**src/rtl/seq_multiplier_if.sv**
```systemverilog
// rtl/seq_multiplier_if.sv - operand/result bundle between operand registers and the multiplier
interface seq_multiplier_if #(
  parameter int N = 4
);
  logic           loaded;
  logic [N-1:0]   a;
  logic [N-1:0]   b;
  logic           done;
  logic           busy;
  logic [2*N-1:0] result;

  modport master (
    output loaded, a, b,
    input  done, busy, result
  );

  modport slave (
    input  loaded, a, b,
    output done, busy, result
  );
endinterface

```
**src/rtl/seq_multiplier.sv**
```systemverilog
// rtl/seq_multiplier.sv - unsigned shift-add multiplier, fixed N-cycle iteration
module seq_multiplier #(
  parameter int N = 4
) (
  input  logic             clk,
  input  logic             rst,
  seq_multiplier_if.slave  bus
);
  localparam int CW = $clog2(N) + 1;
  localparam logic [CW-1:0] LAST = CW'(N - 1);

  typedef enum logic [1:0] {IDLE, RUN, DONE} state_e;

  state_e         state_q, state_d;
  logic [2*N-1:0] mcand_q, mcand_d;
  logic [N-1:0]   mplier_q, mplier_d;
  logic [2*N-1:0] acc_q, acc_d;
  logic [CW-1:0]  cnt_q, cnt_d;
  logic [2*N-1:0] result_q, result_d;
  logic           done_q, done_d;
  logic           busy_q, busy_d;

  always_comb begin
    state_d  = state_q;
    mcand_d  = mcand_q;
    mplier_d = mplier_q;
    acc_d    = acc_q;
    cnt_d    = cnt_q;
    result_d = result_q;
    case (state_q)
      IDLE: begin
        if (bus.loaded) begin
          mcand_d  = {{N{1'b0}}, bus.a};
          mplier_d = bus.b;
          acc_d    = '0;
          cnt_d    = '0;
          state_d  = RUN;
        end
      end
      RUN: begin
        if (mplier_q[0]) begin
          acc_d = acc_q + mcand_q;
        end
        mcand_d  = mcand_q << 1;
        mplier_d = mplier_q >> 1;
        cnt_d    = cnt_q + CW'(1);
        // Final iteration publishes the sum including this edge's partial product.
        if (cnt_q == LAST) begin
          result_d = acc_d;
          state_d  = DONE;
        end
      end
      DONE: begin
        state_d = IDLE;
      end
      default: begin
        state_d = IDLE;
      end
    endcase
    // Flags are registered, so derive them from where the FSM is heading.
    done_d = (state_d == DONE);
    busy_d = (state_d != IDLE);
  end

  always_ff @(posedge clk or negedge rst) begin
    if (!rst) begin
      state_q  <= IDLE;
      mcand_q  <= '0;
      mplier_q <= '0;
      acc_q    <= '0;
      cnt_q    <= '0;
      result_q <= '0;
      done_q   <= 1'b0;
      busy_q   <= 1'b0;
    end else begin
      state_q  <= state_d;
      mcand_q  <= mcand_d;
      mplier_q <= mplier_d;
      acc_q    <= acc_d;
      cnt_q    <= cnt_d;
      result_q <= result_d;
      done_q   <= done_d;
      busy_q   <= busy_d;
    end
  end

  assign bus.done   = done_q;
  assign bus.busy   = busy_q;
  assign bus.result = result_q;
endmodule

```
**src/flat_wrapper.sv**
```systemverilog
// flat-port wrapper written by rule: the top's interface ports become plain ports
module seq_multiplier_flat 
#(
  parameter int N = 4
)
  (clk, rst, bus_loaded, bus_a, bus_b, bus_done, bus_busy, bus_result);
  seq_multiplier_if #(.N(N)) bus_i ();
  input  logic clk;
  input  logic rst;
  input wire logic [$bits(bus_i.loaded)-1:0] bus_loaded;
  input wire logic [$bits(bus_i.a)-1:0] bus_a;
  input wire logic [$bits(bus_i.b)-1:0] bus_b;
  output wire logic [$bits(bus_i.done)-1:0] bus_done;
  output wire logic [$bits(bus_i.busy)-1:0] bus_busy;
  output wire logic [$bits(bus_i.result)-1:0] bus_result;
  assign bus_i.loaded = bus_loaded;
  assign bus_i.a = bus_a;
  assign bus_i.b = bus_b;
  assign bus_done = bus_i.done;
  assign bus_busy = bus_i.busy;
  assign bus_result = bus_i.result;
  seq_multiplier #(.N(N)) u_core (.clk(clk), .rst(rst), .bus(bus_i));
endmodule
```
**config.mk**
```make
export PLATFORM = asap7
export DESIGN_NAME = seq_multiplier_flat
export DESIGN_NICKNAME = d
export VERILOG_FILES = /design/src/rtl/seq_multiplier_if.sv /design/src/rtl/seq_multiplier.sv /design/src/flat_wrapper.sv
export SDC_FILE = /design/constraint.sdc
export NUM_CORES = 1
export LEC_CHECK = 0
export BUFFER_PORTS_ARGS = -buffer_cell BUFx2_ASAP7_75t_R
export CELL_PAD_IN_SITES_DETAIL_PLACEMENT = 1
export CELL_PAD_IN_SITES_GLOBAL_PLACEMENT = 2
export CORE_ASPECT_RATIO = 1.5
export CORE_MARGIN = 3
export CORE_UTILIZATION = 39
export CORNER = TC
export CTS_CLUSTER_SIZE = 8
export DETAILED_ROUTE_END_ITERATION = 12
export HOLD_SLACK_MARGIN = 15.0
export PLACE_DENSITY_LB_ADDON = 0.1
export SETUP_SLACK_MARGIN = 50.0
export SYNTH_ARGS = -nofsm -noshare
export SYNTH_HDL_FRONTEND = slang
export SYNTH_SLANG_ARGS = --single-unit
```
**constraint.sdc**
```tcl
# times in ps, capacitances in fF
create_clock -name clk -period 360 [get_ports clk]
set_clock_uncertainty 20 [all_clocks]
set_input_delay 0 -clock clk [delete_from_list [all_inputs] [get_ports clk]]
set_output_delay 0 -clock clk [all_outputs]
set_load 10 [all_outputs]
```
==> reports/results.ini, run 1 <==
[worst_setup_path]
path_buf_inv = 1
cp_max_fo = 4
crit_chain = NOR2x1, FAx1, MAJx2, OAI21x1, BUFx6f, OAI22x1, OR4x1, OA211x2
startpoint = u_core.acc_q[0]
cpPeakStageDelay_ps = 74
cp-end-kind = register
crit_family = flip-flops
ff2ff_path_depth = 8
crit_arrival_ps = 343
required_ps = 391
crit_type = register to register
start_kind = register
timing.rr.start = u_core.acc_q[0]
slowest_stage = DFFASRHQNx1
cp.depth = 8

[finish]
area_growth_pct = 31.4
nNetsFinal = 330
mostFrequentLayoutCell = BUFx2
utilization_pct = 53.5
diodes = 0
layout_common_cells = 69 x BUFx2, 34 x DFFASRHQNx1, 34 x TIEHIx1
fin_area_um2 = 40.7
final_cells = 397
n_fill_cell = 543
drive_gt1_share_pct = 44.5

[min_path]
hold_path_class = input pin to register
min-delay-start = bus_loaded
hold_depth = 7

[sta]
slew_violations = 0
setup_tns_ps = 0
whs_ps = 17.9
hold_viol = 0
rsz0062_at_grt = true
slew_headroom_pct = 48.5
period_share_pct = 86.6
finalWorstSetupSlack_ps = 48.3
period_needed_ps = 312
tightestPinTransition_ps = 165
max_clock_freq_mhz = 3210
setup_viol = 0

[pwr]
power_frac_comb_pct = 63.4
power_mw = 0.802
ir_worst_vdd_mv = 3.37
p_clk_share_pct = 9.6
switching_share_pct = 45.1
powerDensity_nw_per_um2 = 19700
internal_power_mw = 0.440
p_switching_mw = 0.362
pwr-share-seq_pct = 27.0
p_leak_nw = 28.0

[global_route]
grt.total_usage_pct = 4.10
grt_remaining_overflow = 0
grt_pass1_vias = 2374
grt_pass1_wl_mm = 1.18
grt_start_max_net_pins = 35

[floorplanning]
die_y_um = 16.9
die_area_um2 = 225
die_w_um = 13.3
core_area_um2 = 76.2
initial_core_util_pct = 40.7
ios = 21
rows = 39

[job]
cap_viol_max_count = 0

[cts]
clk_latency_ps = 54
clk_path_buf_depth = 2
cts.sink_count = 34
cts_tree = built
cts_buffers = 5
clkTransAtPathRegs_ps = 34
root_buffer = BUFx2
htreeDepth = 2

[place]
pre_cts_ws_ps = 35.4
port_buffers = 20
gp_congestion = 0.517
placed_area_um2 = 36.0
dp_cells = 339
dp_hpwl_um = 494

[drt]
drtAntennaViolNets = 0
drt_iter0_drc = 34
drc = 0
wire_per_inst_um = 1.88
dr.pass1.iters = 4
wl_um = 745
viasPerCell = 5.88
num_vias = 2333

[synthesis]
async_flop_share_pct = 100
synth_compound_area_share_pct = 27.6
synth_area_leader_cell = DFFASRHQNx1
synth_cells = 210
synth_comb_area_leader = compound AO/OA/AOI/OAI gates
synth_fa_ha_area_share_pct = 1.93
synth_area_leaders = DFFASRHQNx1 42%, AO21x1 5.9%, INVx1 4.0%, NAND2x1 4.0%, OAI22x1 3.3%
post_synth_num_cell_types = 41
synth-simple-area-share_pct = 13.4
ys_warn_count = 1
ys_ff_latch = 34
ys_seq_area_share_pct = 41.6
netlist_area_um2 = 31.0
avgSynthCellArea_um2 = 0.148
synth_top_area_share_pct = 41.6
synth_flop_cell = DFFASRHQNx1
synth_xor_xnor_area_share_pct = 6.82

[run_status]
status = completed

## registers in the layout (all words and copies together) (netlist names)
name               count
u_core.mplier_q        4
u_core.acc_q           8
u_core.cnt_q           3
u_core.bus.done        1
u_core.bus.busy        1
u_core.mcand_q         8
u_core.bus.result      8
u_core.state_q         1
## logic make-up after synthesis
family | after synthesis
xor+xnor | 13
fa+ha+maj | 4
other cells | 1
simple gates | 45
buf+inv | 45
flops | 34
compound gates | 68
## cell type report
class	instances	area, µm²	area share (%)
Multi-Input combinational cell	130	15.5	38.1
Tap cell	78	2.27	5.58
Sequential cell	34	12.9	31.6
Timing Repair Buffer	82	6.31	15.5
Tie cell	34	1.49	3.65
Inverter	31	1.44	3.54
Clock buffer	8	0.816	2.00
## cell usage after synthesis (all sizes together) (2+ instances only)
master     count
OR2            5
OAI22          7
BUF           14
AO22           2
AND3           4
OR3            4
NOR2           6
OA31           2
NAND2         15
AO31           4
AOI21          2
INV           31
XOR2           5
XNOR2          8
AO21          21
AOI22          2
OR4            3
OAI21          3
OA21           4
AO32           7
AND2           5
OA211          8
DFFASRHQN     34
AO221          2
MAJ            3
## tightest hold or removal path: cells and delay by family
family / cells / cell delay [ps]
buffers and inverters: 5 / 71
AND/OR/NAND/NOR: 2 / 40
## layer usage
| metal | global-route usage [%] | routed length, µm | vias up |
|---|---|---|---|
| M1 | - | - | 899 |
| M2 | 7.38 | 268 | 1319 |
| M3 | 9.17 | 397 | 94 |
| M4 | 1.87 | 57 | 21 |
| M5 | 1.35 | 22 | 0 |
| M6 | 0 | 0 | 0 |
| M7 | 0 | 0 | - |
## power by group through the flow
stage / sequential (mW) / clock, mW / combinational (mW)
after floorplan: 0.209 / 0 / 0.404
after global placement: 0.221 / 0 / 0.458
after detailed placement: 0.222 / 0 / 0.460
after CTS: 0.217 / 0.0778 / 0.507
after global routing: 0.221 / 0.0809 / 0.532
final: 0.217 / 0.0769 / 0.508
## timing repair
item                                   CTS  global route
endpoints found under the hold margin   46             0
gates resized for setup                  2             1
setup endpoints to repair                8             6
pin swaps                                2             8
hold buffers                            43             0
setup buffers                            6             1
## final timing paths
check / endpoint / slack, ps
worst max-delay path: u_core.bus.result[6] / 48
worst min-delay path: u_core.cnt_q[1] / 18
worst max register to register: u_core.bus.result[6] / 48
worst min register to register: u_core.cnt_q[2] / 37
max in group asynchronous: u_core.bus.result[3] / 252
min in group asynchronous: u_core.mcand_q[5] / 19
(Power assumes the default switching activity.)
==> run 2, diff against run 1 <==
==> constraint.sdc (replaced) <==
# times in ps, capacitances in fF
create_clock -name clk -period 400 [get_ports clk]
set_clock_uncertainty 20 [all_clocks]
set_input_delay 0 -clock clk [delete_from_list [all_inputs] [get_ports clk]]
set_output_delay 0 -clock clk [all_outputs]
set_load 10 [all_outputs]
==> run 2 against run 1 <==
- register-to-register slack better by 18 ps
- sequential cell count is the same
- hold slack improved by 1.9 ps
- total power shrank 13%
- non-clock buffer count down 14
- utilization shrank 1.7 points
- die area unchanged
- final cell count down 3.5%
- critical path depth shrank 1
- setup slack improved by 18 ps
- sequential power is 6% lower
- final area is 3.3% lower
==> reports/results.ini, run 2 (synthesis results as in run 1) <==
[global_route]
grt_util_m2_pct = 7.49  ; was 7.38%
grt_start_max_net_pins = 35  ; unchanged
grt_remaining_overflow = 0  ; unchanged
top_usage_layer = M3  ; unchanged
grt.total_usage_pct = 4.00  ; was 4.10%
use_m4_pct = 1.83  ; was 1.87%
grt_pass1_vias = 2200  ; was 2,374
m3_usage_pct = 8.89  ; was 9.17%
grt_pass1_wl_mm = 1.14  ; was 1.18 mm

[worst_setup_path]
crit_arrival_ps = 363  ; was 343 ps
crit_type = register to register  ; unchanged
required_ps = 429  ; was 391 ps
crit_chain = NOR2x1, FAx1, MAJx2, OAI21x1, XOR2x2, OR4x1, OA211x2  ; was NOR2x1, FAx1, MAJx2, OAI21x1, BUFx6f, OAI22x1, OR4x1, OA211x2
slowest_stage = DFFASRHQNx1  ; unchanged
startpoint = u_core.acc_q[0]  ; unchanged
ff2ff_path_depth = 7  ; was 8
timing.rr.start = u_core.acc_q[0]  ; unchanged
cp-end-kind = register  ; unchanged
cp_max_fo = 6  ; was 4
r2r_setup_slack_ps = 66  ; was 48 ps
start_kind = register  ; unchanged
r2r-end = u_core.bus.result[4]  ; was u_core.bus.result[6]
cpPeakStageDelay_ps = 80  ; was 74 ps

[cts]
hold_buffers = 43  ; unchanged
clk_path_buf_depth = 2  ; unchanged
htreeDepth = 2  ; unchanged
cts_tree = built  ; unchanged
root_buffer = BUFx2  ; unchanged
ctsResizeCount = 0  ; was 2
clk_latency_ps = 53  ; was 54 ps
cts.sink_count = 34  ; unchanged
clkTransAtPathRegs_ps = 33  ; was 34 ps
cts_buffers = 5  ; unchanged
post-cts-setup-buffers = 0  ; was 6

[floorplanning]
die_area_um2 = 225  ; unchanged
core_area_um2 = 76.2  ; unchanged
ios = 21  ; unchanged
die_y_um = 16.9  ; unchanged
initial_core_util_pct = 40.7  ; unchanged
rows = 39  ; unchanged
die_w_um = 13.3  ; unchanged

[finish]
area_growth_pct = 27.1  ; was 31.4%
diodes = 0  ; unchanged
drive_gt1_share_pct = 41.3  ; was 44.5%
final_cells = 383  ; was 397
nNetsFinal = 316  ; was 330
n_fill_cell = 540  ; was 543
mostFrequentLayoutCell = BUFx2  ; unchanged
layout_common_cells = 68 x BUFx2, 34 x DFFASRHQNx1, 34 x TIEHIx1  ; was 69 x BUFx2, 34 x DFFASRHQNx1, 34 x TIEHIx1

[min_path]
hold_end = u_core.cnt_q[1]  ; unchanged
min-delay-start = bus_loaded  ; unchanged
hold_depth = 7  ; unchanged
hold_path_class = input pin to register  ; unchanged

[place]
dp_cells = 332  ; was 339
dp_hpwl_um = 503  ; was 494 µm
port_buffers = 20  ; unchanged
gp_congestion = 0.514  ; was 0.517
pre_cts_ws_ps = 70.6  ; was 35.4 ps

[run_status]
status = completed  ; unchanged

[pwr]
powerDensity_nw_per_um2 = 17700  ; was 19,700 nW/µm²
ir_worst_vdd_mv = 2.92  ; was 3.37 mV
p_clk_share_pct = 10.4  ; was 9.6%
pwr-share-seq_pct = 29.0  ; was 27.0%
internal_power_mw = 0.379  ; was 0.440 mW
power_mw = 0.699  ; was 0.802 mW
power_frac_comb_pct = 60.6  ; was 63.4%
p_leak_nw = 25.6  ; was 28.0 nW
p_switching_mw = 0.320  ; was 0.362 mW
switching_share_pct = 45.8  ; was 45.1%

[drt]
drc = 0  ; unchanged
drtAntennaViolNets = 0  ; unchanged
viasPerCell = 5.96  ; was 5.88
dr.pass1.iters = 2  ; was 4
wire_per_inst_um = 1.90  ; was 1.88 µm
num_vias = 2282  ; was 2,333
drt_iter0_drc = 30  ; was 34
wl_um = 728  ; was 745 µm

[sta]
period_needed_ps = 334  ; was 312 ps
finalWorstSetupSlack_ps = 66.2  ; was 48.3 ps
slew_headroom_pct = 49.1  ; was 48.5%
slew_violations = 0  ; unchanged
period_share_pct = 83.4  ; was 86.6%
whs_ps = 19.8  ; was 17.9 ps
max_clock_freq_mhz = 3000  ; was 3210 MHz
setup_viol = 0  ; unchanged
setup_tns_ps = 0  ; unchanged
hold_viol = 0  ; unchanged
rsz0062_at_grt = false  ; was true
tightestPinTransition_ps = 163  ; was 165 ps

[job]
cap_viol_max_count = 0  ; unchanged

run 2: cell types whose count changed in the layout (fill, tap and decap cells not counted):
cell	delta
OR2x6	-1
BUFx3	-13
BUFx6f	-1
BUFx8	+2
OR2x2	+1
INVx1	+2
INVx2	-2
BUFx10	-1
BUFx2	-1
run 2: through the flow:
stage	utilization (%)	area (µm²)
after floorplan	-	32.4
after global placement	46.4	35.4
after detailed placement	46.4	35.4
after CTS	51.7	39.4
after global routing	51.7	39.4
final	51.7	39.4
run 2: power groups by stage:
stage	Combinational, mW	Clock, mW	Sequential, mW
finish	0.424	0.0726	0.203
global route	0.444	0.0765	0.207
CTS	0.425	0.0728	0.203
detailed placement	0.397	0	0.207
global placement	0.396	0	0.205
floorplan	0.364	0	0.188
run 2: worst max-delay path, delay by kind of cell (launching register included):
kind | cells | cell delay, ps
xor gates and xnor gates | 1 | 35
DFF | 1 | 80
and+or+nand+nor | 2 | 59
adders and majority gates | 2 | 67
AOI/OAI and AO/OA | 2 | 70
run 2: metal layers:
metal | share of wire [%] | routed length, µm
M5 | 1.9 | 14
M7 | 0 | 0
M3 | 55 | 397
M4 | 7.7 | 56
M2 | 36 | 260
M6 | 0 | 0
run 2: how the worst max path moves through the flow:
| stage | to | slack (ps) | cells past startpoint |
|---|---|---|---|
| 2_1_floorplan | u_core.bus.result[4] | 84 | 7 |
| 3_3_place_gp | u_core.bus.result[4] | 74 | 7 |
| 3_5_place_dp | u_core.bus.result[4] | 71 | 7 |
| 4_1_cts | u_core.bus.result[4] | 65 | 7 |
| 5_1_grt | u_core.bus.result[4] | 57 | 7 |
| 6_report | u_core.bus.result[4] | 66 | 7 |
run 2: final cells by class:
cell class	instances	area [µm²]	area share, %
well taps	78	2.27	5.77
inverters	31	1.41	3.59
flip-flops and latches	34	12.9	32.7
tie cells	34	1.49	3.77
multi-input cells	130	15.4	39.1
repair buffers	68	5.03	12.8
clock buffers	8	0.889	2.26
==> run 3, diff against run 2 <==
--- a/config.mk
+++ b/config.mk
@@ -10,7 +10,7 @@
 export CELL_PAD_IN_SITES_GLOBAL_PLACEMENT = 2
 export CORE_ASPECT_RATIO = 1.5
 export CORE_MARGIN = 3
-export CORE_UTILIZATION = 39
+export CORE_UTILIZATION = 37
 export CORNER = TC
 export CTS_CLUSTER_SIZE = 8
 export DETAILED_ROUTE_END_ITERATION = 12
==> constraint.sdc (replaced) <==
# times in ps, capacitances in fF
create_clock -name clk -period 280 [get_ports clk]
set_clock_uncertainty 20 [all_clocks]
set_input_delay 0 -clock clk [delete_from_list [all_inputs] [get_ports clk]]
set_output_delay 0 -clock clk [all_outputs]
set_load 10 [all_outputs]
==> run 3 against run 2 <==
- the run now ends with setup timing unresolved
- global-route usage is 0.31 points higher
- total power grew 66%
- sequential share of layout area is 3.8 points lower
- fmax up 6.8%
- largest cell class unchanged
==> reports/results.ini, run 3 (synthesis results as in run 1) <==
[finish]
nNetsFinal = 356  ; was 316
layout_common_cells = 61 x BUFx2, 36 x BUFx3, 34 x DFFASRHQNx1, 34 x TIEHIx1, 24 x INVx1  ; was 68 x BUFx2, 34 x DFFASRHQNx1, 34 x TIEHIx1
utilization_pct = 55.8  ; was 51.7%
fin_area_um2 = 44.6  ; was 39.4 µm²
drive_gt1_share_pct = 50.4  ; was 41.3%
final_cells = 425  ; was 383
mostFrequentLayoutCell = BUFx2  ; unchanged
area_growth_pct = 43.7  ; was 27.1%
diodes = 0  ; unchanged

[place]
placed_area_um2 = 37.5  ; was 35.4 µm²
gp_congestion = 0.536  ; was 0.514
dp_cells = 355  ; was 332
port_buffers = 20  ; unchanged
dp_hpwl_um = 527  ; was 503 µm

[floorplanning]
initial_core_util_pct = 38.8  ; was 40.7%
core_area_um2 = 79.9  ; was 76.2 µm²
die_y_um = 17.2  ; was 16.9 µm
rows = 40  ; was 39
die_w_um = 13.5  ; was 13.3 µm
ios = 21  ; unchanged
die_area_um2 = 232  ; was 225 µm²

[worst_setup_path]
worstSetupEndpoint = u_core.bus.result[5]  ; was u_core.bus.result[4]
required_ps = 300  ; was 429 ps
cp_common_cell = OA211x2
startpoint = u_core.mcand_q[1]  ; was u_core.acc_q[0]
timing.rr.start = u_core.mcand_q[1]  ; was u_core.acc_q[0]
cpPeakStageDelay_ps = 67  ; was 80 ps
start_kind = register  ; unchanged
cp-end-kind = register  ; unchanged
slowest_stage = DFFASRHQNx1  ; unchanged
cp_max_fo = 4  ; was 6
crit_arrival_ps = 332  ; was 363 ps
r2r-end = u_core.bus.result[5]  ; was u_core.bus.result[4]
ff2ff_path_depth = 6  ; was 7
crit_type = register to register  ; unchanged
r2r_setup_slack_ps = -32  ; was 66 ps
crit_chain = BUFx3, OA211x2, OR5x1, NAND3x1, AO211x2, OA211x2  ; was NOR2x1, FAx1, MAJx2, OAI21x1, XOR2x2, OR4x1, OA211x2

[drt]
drc = 0  ; unchanged
wl_um = 825  ; was 728 µm
viasPerCell = 5.91  ; was 5.96
drt_iter0_drc = 58  ; was 30
wire_per_inst_um = 1.94  ; was 1.90 µm
route.m4.wl_um = 61  ; was 56 µm
m2_length_um = 285  ; was 260 µm
num_vias = 2513  ; was 2,282
drtAntennaViolNets = 0  ; unchanged
dr.pass1.iters = 3  ; was 2
wl_m3_um = 453  ; was 397 µm

[job]
cap_viol_max_count = 0  ; unchanged

[sta]
rsz0062_at_grt = true  ; was false
period_share_pct = 112  ; was 83.4%
slew_violations = 0  ; unchanged
hold_viol = 0  ; unchanged
slew_headroom_pct = 50.5  ; was 49.1%
finalWorstSetupSlack_ps = -32.4  ; was 66.2 ps
period_needed_ps = 312  ; was 334 ps
setup_viol = 10  ; was 0
tightestPinTransition_ps = 159  ; was 163 ps
max_clock_freq_mhz = 3200  ; was 3000 MHz

[run_status]
status = complete, but fails checks  ; was completed
violations = setup timing

[cts]
cts.sink_count = 34  ; unchanged
htreeDepth = 2  ; unchanged
clk_latency_ps = 56  ; was 53 ps
clkTransAtPathRegs_ps = 22  ; was 33 ps
cts_buffers = 5  ; unchanged
root_buffer = BUFx4  ; was BUFx2
clk_path_buf_depth = 2  ; unchanged
cts_tree = built  ; unchanged

[global_route]
grt_remaining_overflow = 0  ; unchanged
grt_start_max_net_pins = 35  ; unchanged
grt_pass1_vias = 2458  ; was 2,200
grt.total_usage_pct = 4.32  ; was 4.00%
grt_pass1_wl_mm = 1.28  ; was 1.14 mm

[min_path]
hold_path_class = input pin to register  ; unchanged
min-delay-start = bus_loaded  ; unchanged

[pwr]
power_mw = 1.16  ; was 0.699 mW
p_leak_nw = 34.2  ; was 25.6 nW
powerDensity_nw_per_um2 = 26000  ; was 17,700 nW/µm²
ir_worst_vdd_mv = 4.90  ; was 2.92 mV

[run 3: cell types whose count changed in the layout (fill, tap and decap cells not counted), moves of 2 or more]
| cell | delta |
|---|---|
| BUFx2 | -7 |
| AO22x1 | -2 |
| BUFx3 | +31 |
| BUFx4f | +3 |
| AND2x6 | +2 |
| BUFx6f | +5 |
| BUFx12f | +2 |
| INVx1 | -4 |
| AO22x2 | +2 |
| BUFx4 | +5 |
| INVx2 | +2 |
| AND2x2 | -3 |
[run 3: power by group]
group	internal (mW)	leakage (nW)	total (mW)	switching (mW)
Combinational	0.370	27.3	0.769	0.399
Clock	0.0679	1.31	0.119	0.0508
Sequential	0.223	5.61	0.270	0.0465
Total	0.661	34.2	1.16	0.496
[run 3: final cells by class]
| cell class | count | area [µm²] |
|---|---|---|
| clock buffers | 8 | 1.04 |
| fillers | 570 | 35.3 |
| inverters | 31 | 1.62 |
| multi-input cells | 130 | 15.9 |
| flip-flops and latches | 34 | 12.9 |
| well taps | 80 | 2.33 |
| tie cells | 34 | 1.49 |
| repair buffers | 107 | 9.20 |
| repair inverters | 1 | 0.0875 |
[run 3: worst min-delay path by stage]
stage | endpoint | slack [ps] | cells after the start
5_1_grt | u_core.cnt_q[1] | 25 | 7
3_3_place_gp | u_core.mplier_q[3] | 5 | 2
2_1_floorplan | u_core.acc_q[0] | -41 | 0
3_5_place_dp | u_core.mplier_q[3] | 5 | 2
4_1_cts | u_core.cnt_q[1] | 18 | 7
6_report | u_core.cnt_q[1] | 24 | 7
[run 3: layer usage]
metal	vias up	part of all wire, %	global-route usage (%)
M1	952	-	-
M3	102	55	9.68
M7	-	0	0
M5	0	3.0	1.27
M6	0	0	0
M2	1437	35	8.11
M4	22	7.4	1.71
[run 3: through the flow]
stage                     TNS [ps]  hold WS [ps]  setup WS (ps)
final                         -218          24.5          -32.4
after global routing          -284          25.2          -39.5
after CTS                     -227          18.0          -33.1
after detailed placement      -189          5.18          -31.7
after global placement        -171          4.95          -28.6
after floorplan               -144         -41.2          -32.0
[run 3: critical path: cells and delay by family (launching register included)]
| kind | cells | cell delay [ps] |
|---|---|---|
| flops | 1 | 67 |
| simple gates | 2 | 88 |
| buf+inv | 1 | 25 |
| compound gates | 3 | 95 |
[run 3: what timing repair did]
| item | in CTS | in global routing |
|---|---|---|
| hold buffers | 42 | 0 |
| setup endpoints to repair | 34 | 31 |
| pin swaps | 24 | 14 |
| endpoints found under the hold margin | 52 | 0 |
| gates resized for setup | 23 | 4 |
| setup buffers | 16 | 2 |
| gates cloned | 1 | 1 |
